`config.mk`:
```
export PLATFORM = asap7
export DESIGN_NAME = tl_d_response_monitor
export DESIGN_NICKNAME = d
export VERILOG_FILES = /design/src/rtl/tl_mon_pkg.sv /design/src/rtl/tl_source_table.sv /design/src/rtl/tl_d_response_monitor.sv
export SDC_FILE = /design/constraint.sdc
export NUM_CORES = 1
export LEC_CHECK = 0
export BUFFER_PORTS_ARGS = -buffer_cell BUFx2_ASAP7_75t_R
export CAP_MARGIN = 20
export CORE_MARGIN = 1
export CORE_UTILIZATION = 62
export CORNER = BC
export CTS_CLUSTER_DIAMETER = 5
export DETAILED_ROUTE_END_ITERATION = 10
export GPL_ROUTABILITY_DRIVEN = 0
export PLACE_DENSITY = 0.81
export SLEW_MARGIN = 10
export SYNTH_ARGS = -nofsm -noshare
export SYNTH_HDL_FRONTEND = slang
export SYNTH_SLANG_ARGS = --single-unit
export TNS_END_PERCENT = 100
```
`constraint.sdc`:
```
# times in ps, capacitances in fF
create_clock -name clock -period 380 [get_ports clock]
set_input_delay 0 -clock clock [delete_from_list [all_inputs] [get_ports clock]]
set_output_delay 0 -clock clock [all_outputs]
set_load 1 [all_outputs]
```
`src/rtl/tl_mon_pkg.sv`:
```
// Shared definitions for the TileLink-UL D-channel response monitor.
// Holds A/D opcode encodings, the error-code enum, the burst FSM state type
// and the beats-per-response helper.
package tl_mon_pkg;

    // A-channel opcodes that the monitor records.
    localparam logic [2:0] A_PUT_FULL    = 3'd0;
    localparam logic [2:0] A_PUT_PARTIAL = 3'd1;
    localparam logic [2:0] A_GET         = 3'd4;

    // D-channel opcodes.
    localparam logic [2:0] D_ACCESS_ACK      = 3'd0;
    localparam logic [2:0] D_ACCESS_ACK_DATA = 3'd1;

    typedef enum logic [2:0] {
        ERR_NONE     = 3'd0,
        ERR_A_DUP    = 3'd1,
        ERR_D_NOREQ  = 3'd2,
        ERR_D_OPCODE = 3'd3,
        ERR_D_SIZE   = 3'd4,
        ERR_D_BURST  = 3'd5,
        ERR_D_STABLE = 3'd6
    } err_code_e;

    typedef enum logic {
        ST_IDLE  = 1'b0,
        ST_BURST = 1'b1
    } burst_state_e;

    // Data beats for a response of 2^size bytes on a 2^beat_log2-byte bus.
    function automatic int unsigned beats_of(input int unsigned size,
                                             input int unsigned beat_log2);
        if (size <= beat_log2) begin
            return 1;
        end
        return 32'd1 << (size - beat_log2);
    endfunction

endpackage

```
`src/rtl/tl_source_table.sv`:
```
// Per-source in-flight table: pending bit, expected D opcode and size.
// Ports:
//   clock, reset            clock and synchronous active-high reset
//   set_valid/idx/op/size   record a request (set wins over a same-index clear)
//   clr_valid/idx           retire a source
//   a_idx -> a_pending_c    combinational pending lookup for the A side
//   d_idx -> d_*_c          combinational entry lookup for the D side
//   count                   registered number of pending sources
module tl_source_table
    import tl_mon_pkg::*;
#(
    parameter int unsigned SOURCE_W = 4,
    parameter int unsigned SIZE_W   = 3
) (
    input  logic                clock,
    input  logic                reset,
    input  logic                set_valid,
    input  logic [SOURCE_W-1:0] set_idx,
    input  logic                set_op,
    input  logic [SIZE_W-1:0]   set_size,
    input  logic                clr_valid,
    input  logic [SOURCE_W-1:0] clr_idx,
    input  logic [SOURCE_W-1:0] a_idx,
    output logic                a_pending_c,
    input  logic [SOURCE_W-1:0] d_idx,
    output logic                d_pending_c,
    output logic                d_op_c,
    output logic [SIZE_W-1:0]   d_size_c,
    output logic [SOURCE_W:0]   count
);
    localparam int unsigned NUM_SRC = 1 << SOURCE_W;
    localparam int unsigned CNT_W   = SOURCE_W + 1;

    logic [NUM_SRC-1:0] pend_q, pend_d;
    logic [NUM_SRC-1:0] op_q, op_d;
    logic [SIZE_W-1:0]  size_q [NUM_SRC];
    logic [SIZE_W-1:0]  size_d [NUM_SRC];
    logic [CNT_W-1:0]   cnt_q, cnt_d;
    logic               inc, dec;

    // A set on an already-pending entry only counts if that entry is retiring now.
    assign inc = set_valid && !(pend_q[set_idx] && !(clr_valid && (clr_idx == set_idx)));
    assign dec = clr_valid && pend_q[clr_idx];

    // Clear first so a same-index set overrides it.
    always_comb begin
        pend_d = pend_q;
        op_d   = op_q;
        size_d = size_q;
        if (clr_valid) begin
            pend_d[clr_idx] = 1'b0;
        end
        if (set_valid) begin
            pend_d[set_idx] = 1'b1;
            op_d[set_idx]   = set_op;
            size_d[set_idx] = set_size;
        end
        cnt_d = cnt_q + CNT_W'(inc) - CNT_W'(dec);
    end

    always_ff @(posedge clock) begin
        if (reset) begin
            pend_q <= '0;
            op_q   <= '0;
            cnt_q  <= '0;
            for (int i = 0; i < NUM_SRC; i++) begin
                size_q[i] <= '0;
            end
        end else begin
            pend_q <= pend_d;
            op_q   <= op_d;
            size_q <= size_d;
            cnt_q  <= cnt_d;
        end
    end

    assign a_pending_c = pend_q[a_idx];
    assign d_pending_c = pend_q[d_idx];
    assign d_op_c      = op_q[d_idx];
    assign d_size_c    = size_q[d_idx];
    assign count       = cnt_q;

endmodule

```
`src/rtl/tl_d_response_monitor.sv`:
```
// Passive TileLink-UL D-channel checker. Records A-channel requests and checks
// each D response for source, opcode pairing, size, burst consistency and
// hold stability. Errors are sticky; err_code keeps the first one since reset.
// Ports:
//   clock, reset                       clock, synchronous active-high reset
//   a_valid/a_ready/a_opcode/a_source/a_size   observed A channel
//   d_valid/d_ready/d_opcode/d_source/d_size   observed D channel
//   error         sticky error flag
//   err_code      first error code since reset
//   inflight_cnt  number of outstanding sources
`ifndef SYNTHESIS
`ifndef STOP_COND
`define STOP_COND 1'b0
`endif
`ifndef PRINTF_COND
`define PRINTF_COND 1'b1
`endif
`endif

module tl_d_response_monitor
    import tl_mon_pkg::*;
#(
    parameter int unsigned SOURCE_W  = 4,
    parameter int unsigned SIZE_W    = 3,
    parameter int unsigned BEAT_LOG2 = 2
) (
    input  logic                clock,
    input  logic                reset,
    input  logic                a_valid,
    input  logic                a_ready,
    input  logic [2:0]          a_opcode,
    input  logic [SOURCE_W-1:0] a_source,
    input  logic [SIZE_W-1:0]   a_size,
    input  logic                d_valid,
    input  logic                d_ready,
    input  logic [2:0]          d_opcode,
    input  logic [SOURCE_W-1:0] d_source,
    input  logic [SIZE_W-1:0]   d_size,
    output logic                error,
    output logic [2:0]          err_code,
    output logic [SOURCE_W:0]   inflight_cnt
);
    localparam int unsigned MAX_BEATS = beats_of((1 << SIZE_W) - 1, BEAT_LOG2);
    localparam int unsigned BCNT_W    = $clog2(MAX_BEATS + 1);

    logic                a_fire, a_rec, d_fire, d_multi;
    logic                a_pend_c, d_pend_c, d_exp_op_c;
    logic [SIZE_W-1:0]   d_rec_size_c;
    logic [SOURCE_W-1:0] d_idx;
    int unsigned         d_beats;

    burst_state_e        state_q, state_d;
    logic [BCNT_W-1:0]   beat_cnt_q, beat_cnt_d;
    logic [SOURCE_W-1:0] lat_src_q, lat_src_d;
    logic [2:0]          lat_op_q, lat_op_d;
    logic [SIZE_W-1:0]   lat_size_q, lat_size_d;

    logic                stall_q, stall_d;
    logic [2:0]          hold_op_q, hold_op_d;
    logic [SOURCE_W-1:0] hold_src_q, hold_src_d;
    logic [SIZE_W-1:0]   hold_size_q, hold_size_d;

    logic                error_q, error_d;
    err_code_e           err_code_q, err_code_d, err_first;

    logic                retire_v;
    logic [SOURCE_W-1:0] retire_src;
    logic                e_dup, e_noreq, e_op, e_size, e_burst, e_stable, err_any;

    assign a_fire  = a_valid && a_ready;
    assign d_fire  = d_valid && d_ready;
    // Only PutFull, PutPartial and Get are tracked; other opcodes are ignored.
    assign a_rec   = a_fire && ((a_opcode == A_PUT_FULL) || (a_opcode == A_PUT_PARTIAL)
                                || (a_opcode == A_GET));
    assign d_beats = beats_of(32'(d_size), BEAT_LOG2);
    assign d_multi = (d_opcode == D_ACCESS_ACK_DATA) && (d_beats > 1);
    // During a burst the table entry of interest is the latched source.
    assign d_idx   = (state_q == ST_BURST) ? lat_src_q : d_source;

    tl_source_table #(
        .SOURCE_W (SOURCE_W),
        .SIZE_W   (SIZE_W)
    ) u_table (
        .clock       (clock),
        .reset       (reset),
        .set_valid   (a_rec),
        .set_idx     (a_source),
        .set_op      (a_opcode == A_GET),
        .set_size    (a_size),
        .clr_valid   (retire_v),
        .clr_idx     (retire_src),
        .a_idx       (a_source),
        .a_pending_c (a_pend_c),
        .d_idx       (d_idx),
        .d_pending_c (d_pend_c),
        .d_op_c      (d_exp_op_c),
        .d_size_c    (d_rec_size_c),
        .count       (inflight_cnt)
    );

    // Burst FSM state register.
    always_ff @(posedge clock) begin
        if (reset) begin
            state_q <= ST_IDLE;
        end else begin
            state_q <= state_d;
        end
    end

    // Burst FSM next state.
    always_comb begin
        state_d = state_q;
        case (state_q)
            ST_IDLE:  if (d_fire && d_multi) state_d = ST_BURST;
            ST_BURST: if (d_fire && (beat_cnt_q == BCNT_W'(1))) state_d = ST_IDLE;
            default:  state_d = ST_IDLE;
        endcase
    end

    // Burst FSM outputs: beat bookkeeping, retirement and D-side checks.
    always_comb begin
        beat_cnt_d = beat_cnt_q;
        lat_src_d  = lat_src_q;
        lat_op_d   = lat_op_q;
        lat_size_d = lat_size_q;
        retire_v   = 1'b0;
        retire_src = d_idx;
        e_noreq    = 1'b0;
        e_op       = 1'b0;
        e_size     = 1'b0;
        e_burst    = 1'b0;
        case (state_q)
            ST_IDLE: begin
                if (d_fire) begin
                    if (!d_pend_c) begin
                        e_noreq = 1'b1;
                    end else begin
                        e_op   = d_opcode != {2'b00, d_exp_op_c};
                        e_size = d_size != d_rec_size_c;
                    end
                    if (d_multi) begin
                        beat_cnt_d = BCNT_W'(d_beats - 1);
                        lat_src_d  = d_source;
                        lat_op_d   = d_opcode;
                        lat_size_d = d_size;
                    end else begin
                        retire_v = d_pend_c;
                    end
                end
            end
            ST_BURST: begin
                if (d_fire) begin
                    e_burst    = (d_source != lat_src_q) || (d_opcode != lat_op_q)
                                 || (d_size != lat_size_q);
                    beat_cnt_d = beat_cnt_q - BCNT_W'(1);
                    if (beat_cnt_q == BCNT_W'(1)) begin
                        retire_v = d_pend_c;
                    end
                end
            end
            default: ;
        endcase
    end

    // A-side duplicate, hold stability, priority and sticky error update.
    always_comb begin
        e_dup       = a_rec && a_pend_c && !(retire_v && (retire_src == a_source));
        e_stable    = stall_q && (!d_valid || (d_opcode != hold_op_q)
                                  || (d_source != hold_src_q) || (d_size != hold_size_q));
        stall_d     = d_valid && !d_ready;
        hold_op_d   = d_opcode;
        hold_src_d  = d_source;
        hold_size_d = d_size;

        // Later assignments win, so the lowest code ends up latched.
        err_first = ERR_NONE;
        if (e_stable) err_first = ERR_D_STABLE;
        if (e_burst)  err_first = ERR_D_BURST;
        if (e_size)   err_first = ERR_D_SIZE;
        if (e_op)     err_first = ERR_D_OPCODE;
        if (e_noreq)  err_first = ERR_D_NOREQ;
        if (e_dup)    err_first = ERR_A_DUP;
        err_any = e_dup || e_noreq || e_op || e_size || e_burst || e_stable;

        error_d    = error_q || err_any;
        err_code_d = err_code_q;
        if (!error_q && err_any) begin
            err_code_d = err_first;
        end
    end

    always_ff @(posedge clock) begin
        if (reset) begin
            beat_cnt_q  <= '0;
            lat_src_q   <= '0;
            lat_op_q    <= '0;
            lat_size_q  <= '0;
            stall_q     <= 1'b0;
            hold_op_q   <= '0;
            hold_src_q  <= '0;
            hold_size_q <= '0;
            error_q     <= 1'b0;
            err_code_q  <= ERR_NONE;
        end else begin
            beat_cnt_q  <= beat_cnt_d;
            lat_src_q   <= lat_src_d;
            lat_op_q    <= lat_op_d;
            lat_size_q  <= lat_size_d;
            stall_q     <= stall_d;
            hold_op_q   <= hold_op_d;
            hold_src_q  <= hold_src_d;
            hold_size_q <= hold_size_d;
            error_q     <= error_d;
            err_code_q  <= err_code_d;
        end
    end

    assign error    = error_q;
    assign err_code = err_code_q;

`ifndef SYNTHESIS
    // Simulation-only reporting of each violation event.
    always @(posedge clock) begin
        if (!reset && err_any) begin
            if (`PRINTF_COND) begin
                $display("tl_d_response_monitor: protocol violation code %0d at %0t",
                         err_first, $time);
            end
            if (`STOP_COND) begin
                $fatal(1, "tl_d_response_monitor: stopping on violation code %0d", err_first);
            end
        end
    end
`endif

endmodule

```
==> results of run 1 <==
-- power breakdown --
group,internal [W],switching (W)
clock network,0.000448,0.000215
logic,0.0000896,0.0000940
registers,0.000478,0.00000833
-- metal layers --
layer / GRT usage / wire length (um) / up-vias
M5: 0.0376 / 71 / 0
M7: 0 / 0 / -
M2: 0.299 / 816 / 4497
M1: - / - / 3066
M3: 0.276 / 1240 / 645
M6: 0 / 0 / 0
M4: 0.0319 / 296 / 73
-- worst min path at each step --
stage | start | endpoint | slack, ps | cells after the start
global route | d_size[1] | lat_size_q[1] | 1 | 4
floorplan | d_valid | stall_q | -0.5 | 1
CTS | d_size[1] | lat_size_q[1] | 0.1 | 4
detailed placement | d_valid | stall_q | 16 | 2
global placement | d_valid | stall_q | 16 | 2
finish | d_size[1] | lat_size_q[1] | 1 | 4
-- metrics by stage --
stage	setup slack (ps)	power (W)
floorplan	24.4	0.000641
global placement	22.2	0.000663
detailed placement	18.0	0.000665
CTS	22.8	0.00133
global route	8.89	0.00135
finish	16.2	0.00133
-- final cells by class --
type	count	area, um^2
flip-flops and latches	117	34.1
clock inverters	6	0.496
multi-input cells	570	60.6
clock buffers	26	5.89
fillers	747	46.6
inverters	58	2.65
well taps	94	2.74
repair buffers	124	9.33
-- kinds of logic after synthesis --
| logic type | synth area share |
|---|---|
| buffers and inverters | 0.0761 |
| AO/OA/AOI/OAI | 0.302 |
| XOR/XNOR | 0.0297 |
| adder cells (fa/ha/maj) | 0.00199 |
| flip-flops | 0.333 |
| AND/OR/NAND/NOR | 0.257 |
-- cells in the mapped netlist (11+ instances only) --
cell type and instances:
AND2x2 34, AND3x1 44, AND4x1 14, AO21x1 48
AOI21x1 29, BUFx2 53, DFFHQNx1 117, INVx1 54
NAND2x1 99, NOR2x1 16, OA211x2 86, OA21x2 27
OAI21x1 18, OR2x2 11, OR3x1 44, OR4x1 11
-- state kept, by name, summed over array words and instances (netlist names) --
signal / count
stall_q: 1
lat_size_q: 3
hold_src_q: 4
error: 1
lat_op_q: 3
err_code: 3
u_table.count: 5
beat_cnt_q: 6
u_table.size_q: 48
u_table.pend_q: 16
lat_src_q: 4
state_q: 1
hold_size_q: 3
u_table.op_q: 16
hold_op_q: 3
-- tightest hold or removal path, cell delays in order --
cell and delay (ps):
BUFx2 10, BUFx2 20, BUFx2 20, OA211x2 22
==> results.sh, run 1 <==
export IMPL_status="finished clean"
export IMPL_relSlewSlack=0.574
export IMPL_syn_nets=837
export IMPL_fin_skew_ps=4.48
export IMPL_slowest_delay_ps=47
export IMPL_grt_overflow_total=0
export IMPL_setup_violations_final=0
export IMPL_dp_cells=889
export IMPL_fin_crit_sh=0.957
export IMPL_reg2reg_depth=13
export IMPL_antenna_cells=0
export IMPL_startpoint_type="register"
export IMPL_worstPathCellList="BUFx6f > NAND2x1 > AND2x2 > AND3x1 > AO22x1 > OA31x2 > XNOR2x2 > AND2x2 > FAx1 > INVx1 > AND4x1 > OR3x1 > AOI21x1"
export IMPL_ys_types=45
export IMPL_drc=0
export IMPL_final_common_cell="DFFHQNx1"
export IMPL_worstPathArrival_ps=413
export IMPL_cp_max_fo=26
export IMPL_tns_ps=0
export IMPL_synth_seq_cells=117
export IMPL_ctsResizeCount=0
export IMPL_die_width_um=14.9
export IMPL_drv_cap=0
export IMPL_required_ps=430
export IMPL_coreArea_um2=162
export IMPL_drt_vias_per_instance=8.32
export IMPL_firstDrtPassIters=4
export IMPL_grtUsageTotal=0.133
export IMPL_path_depth=13
export IMPL_hold_violations=0
export IMPL_cts_num_sinks=117
export IMPL_slowest_stage="DFFHQNx1"
export IMPL_clockRootBuffer="BUFx4"
export IMPL_syn_area_um2=103
export IMPL_io_pins=35
export IMPL_critPathCaptureType="register"
export IMPL_die_area_um2=221
export IMPL_syn_inst=810
export IMPL_hold_slack_ps=1.27
export IMPL_cp_buffers_inverters=2
export IMPL_rsz0062_at_grt="no"
export IMPL_cts_max_path_buffers=2
export IMPL_cpMostUsedCell="AND2x2"
export IMPL_r2r_setup_slack_ps=16
export IMPL_first_global_vias=7414
export IMPL_min_path_type="input pin to register"
export IMPL_tightest_slew_ps=136
export IMPL_fmax_ghz=2.75
export IMPL_avgSynthCellArea_um2=0.127
export IMPL_numCtsBuffers=17
export IMPL_power_density_nw_per_um2=11500
export IMPL_avgRoutedWirePerCell_um=2.44
export IMPL_synth_top_flop_cell="DFFHQNx1"
export IMPL_postCtsSetupBuffers=0
export IMPL_ir_drop_mv=3.78
export IMPL_vias=8281
export IMPL_yosys_top_cells_area="DFFHQNx1, OA211x2, NAND2x1, AO21x1, BUFx2"
export IMPL_yosysSeqAreaShare=0.333
export IMPL_drt_total_wl_um=2430
export IMPL_setup_worst_path_start="state_q"
export IMPL_r2r_end="u_table.count[4]"
export IMPL_io_buffers=34
export IMPL_power_leakage_nw=77.6
export IMPL_finalMaxSlewViolations=0
export IMPL_drt_iter0_markers=288
export IMPL_cts_tree="done"
export IMPL_hold_buffers=74
export IMPL_period_needed_ps=364
export IMPL_initial_utilization=0.631
export IMPL_worstSetupPathType="register to register"
export IMPL_fin_cells=995
export IMPL_insertion_delay_ps=64
export IMPL_synthToLayoutAreaGrowth_pct=13.0
export IMPL_grt_pass1_wl_um=3800
export IMPL_fin_area_um2=116
export IMPL_synth_area_leader_cell="DFFHQNx1"
export IMPL_crit_family="simple AND/OR/NAND/NOR gates"
export IMPL_ant_nets=0
export IMPL_fp_row_count=47
export IMPL_ys_async_sr_fraction=0
export IMPL_dpl_hpwl_um=1640
export IMPL_postPlaceCellArea_um2=104
export IMPL_synth_top_area_share=0.333
export IMPL_htreeDepth=4
export IMPL_grt_max_degree=65
export IMPL_mostFrequentLayoutCells="DFFHQNx1, BUFx2, NAND2x1, OA211x2, INVx1"
export IMPL_r2r_start="state_q"
export IMPL_die_h_um=14.9
export IMPL_synth_warnings=1
export IMPL_worstSetupEndpoint="u_table.count[4]"
export IMPL_clk_pin_slew_ps=11
export IMPL_fin_util=0.713
export IMPL_num_nets_final=915
export IMPL_drive_above_1_share=0.400
(Power assumes the default switching activity.)
==> inputs of run 2 (changes only) <==
PLACE_DENSITY = not set   (was 0.81)
PLACE_DENSITY_LB_ADDON = 0.3   (was not set)
==> results.sh, run 2 (synthesis results as in run 1) <==
export IMPL_hold_depth=4
export IMPL_top_register="u_table.size_q"
export IMPL_sw_frac_of_total=0.226
export IMPL_ir_drop_mv=4.69
export IMPL_ctsResizeCount=0
export IMPL_tns_ps=0
export IMPL_antenna_cells=0
export IMPL_power_density_nw_per_um2=11600
export IMPL_reg2reg_depth=14
export IMPL_die_width_um=14.9
export IMPL_finalMaxSlewViolations=0
export IMPL_dpl_hpwl_um=1630
export IMPL_required_ps=429
export IMPL_die_h_um=14.9
export IMPL_p_clk_frac=0.501
export IMPL_min_from="a_size[0]"
export IMPL_clk_pin_slew_ps=12
export IMPL_worstPathCellList="INVx4 > NAND2x1 > BUFx3 > AND3x1 > AO21x1 > OAI22x1 > OA31x2 > XNOR2x2 > AND2x2 > FAx1 > INVx1 > AND4x1 > OR3x1 > AOI21x1"
export IMPL_r2r_end="u_table.count[4]"
export IMPL_dp_cells=890
export IMPL_fp_row_count=47
export IMPL_drive_above_1_share=0.398
export IMPL_num_nets_final=912
export IMPL_p_int_w=0.00104
export IMPL_power_w=0.00134
export IMPL_r2r_setup_slack_ps=9
export IMPL_cp_max_fo=21
export IMPL_rsz0062_at_grt="no"
export IMPL_grt_pass1_wl_um=3730
export IMPL_critPathCaptureType="register"
export IMPL_fin_crit_sh=0.976
export IMPL_drv_cap=0
export IMPL_hold_violations=0
export IMPL_switchingPower_w=0.000304
export IMPL_clockRootBuffer="BUFx4"
export IMPL_ant_nets=0
export IMPL_power_leakage_nw=77.5
export IMPL_tightest_slew_ps=110
export IMPL_holdPathEnd="u_table.size_q[0]"
export IMPL_slowest_stage="DFFHQNx1"
export IMPL_fin_cells=992
export IMPL_p_comb_frac=0.136
export IMPL_coreArea_um2=162
export IMPL_final_common_cell="DFFHQNx1"
export IMPL_startpoint_type="register"
export IMPL_firstDrtPassIters=4
export IMPL_slowest_delay_ps=50
export IMPL_crit_family="simple AND/OR/NAND/NOR gates"
export IMPL_grtUsageTotal=0.131
export IMPL_fmax_ghz=2.70
export IMPL_mostFrequentLayoutCells="DFFHQNx1, BUFx2, NAND2x1, OA211x2, INVx1"
export IMPL_r2r_start="state_q"
export IMPL_htreeDepth=4
export IMPL_synthToLayoutAreaGrowth_pct=12.8
export IMPL_period_needed_ps=371
export IMPL_status="finished clean"
export IMPL_io_buffers=34
export IMPL_largest_reg_flops=48
export IMPL_drt_total_wl_um=2420
export IMPL_cts_max_path_buffers=2
export IMPL_cts_tree="done"
export IMPL_setup_violations_final=0
export IMPL_drc=0
export IMPL_fillers=721
export IMPL_largestRegisters="u_table.size_q x48, u_table.op_q x16, u_table.pend_q x16"
export IMPL_drt_iter0_markers=304
export IMPL_numCtsBuffers=17
export IMPL_setup_worst_path_start="state_q"
export IMPL_grt_overflow_total=0
export IMPL_relSlewSlack=0.657
export IMPL_worstPathArrival_ps=419
export IMPL_cts_num_sinks=117
export IMPL_first_global_vias=7352
export IMPL_avgRoutedWirePerCell_um=2.44
export IMPL_path_depth=14
export IMPL_die_area_um2=221
export IMPL_cp_buffers_inverters=3
export IMPL_min_path_type="input pin to register"
export IMPL_p_seq_frac=0.362
export IMPL_drt_vias_per_instance=8.32
export IMPL_insertion_delay_ps=63
export IMPL_worstSetupPathType="register to register"
export IMPL_grt_max_degree=65
export IMPL_io_pins=35
export IMPL_fin_skew_ps=3.49
export IMPL_initial_utilization=0.631
export IMPL_vias=8255
==> run 2: cell types whose count changed in the layout (fill, tap and decap cells not counted), sizes merged <==
| cell | before | now |
|---|---|---|
| BUF | 150 | 152 |
| INV | 64 | 59 |
==> run 2: worst max path at each step <==
stage | endpoint | slack (ps)
after global placement | u_table.count[2] | 20
after floorplan | u_table.count[2] | 24
after detailed placement | u_table.count[2] | 13
after CTS | u_table.count[4] | 13
after global routing | u_table.count[4] | 0.07
final | u_table.count[4] | 9
==> run 2: worst register-to-register path, delay by kind of cell, from the launching register on <==
kind,cells,stage delay [ps]
xor+xnor,1,31
buf+inv,3,66
fa+ha+maj,1,26
flops,1,50
simple gates,5,102
compound gates,4,83
==> run 2: metrics by stage <==
step	worst slack, ps	hold WS [ps]	area [um^2]	util
finish	9.26	0.312	116	0.712
global route	0.0745	0.0614	116	0.712
global placement	20.1	16.3	104	0.641
floorplan	24.4	-0.538	103	-
CTS	13.5	0.299	116	0.712
detailed placement	12.7	16.4	104	0.641
==> run 2: per-layer routing <==
layer  global-route usage  part of all wire  wire length [um]
M5                 0.0319             0.026                63
M3                  0.269              0.50              1210
M2                  0.295              0.34               810
M7                      0                 0                 0
M6                      0           0.00083                 2
M4                 0.0379              0.14               327
==> run 2: area by class of cell <==
class                           instances  area (um^2)  share of cell area
Clock inverter                          1       0.0729            0.000630
Tap cell                               94         2.74              0.0237
Clock buffer                           31         6.42              0.0555
Timing Repair Buffer                  121         9.07              0.0784
Multi-Input combinational cell        570         60.6               0.524
Inverter                               58         2.65              0.0229
Sequential cell                       117         34.1               0.295
==> run 2: power groups by stage <==
stage / clock [W] / sequential (W) / combinational [W]
finish: 0.000673 / 0.000487 / 0.000183
global route: 0.000688 / 0.000487 / 0.000189
CTS: 0.000672 / 0.000487 / 0.000180
detailed placement: 0 / 0.000500 / 0.000165
global placement: 0 / 0.000500 / 0.000163
floorplan: 0 / 0.000499 / 0.000142
==> run 2: timing repair <==
item	CTS	global route
hold buffers	70	0
setup buffers	0	0
hold endpoints to repair	91	0
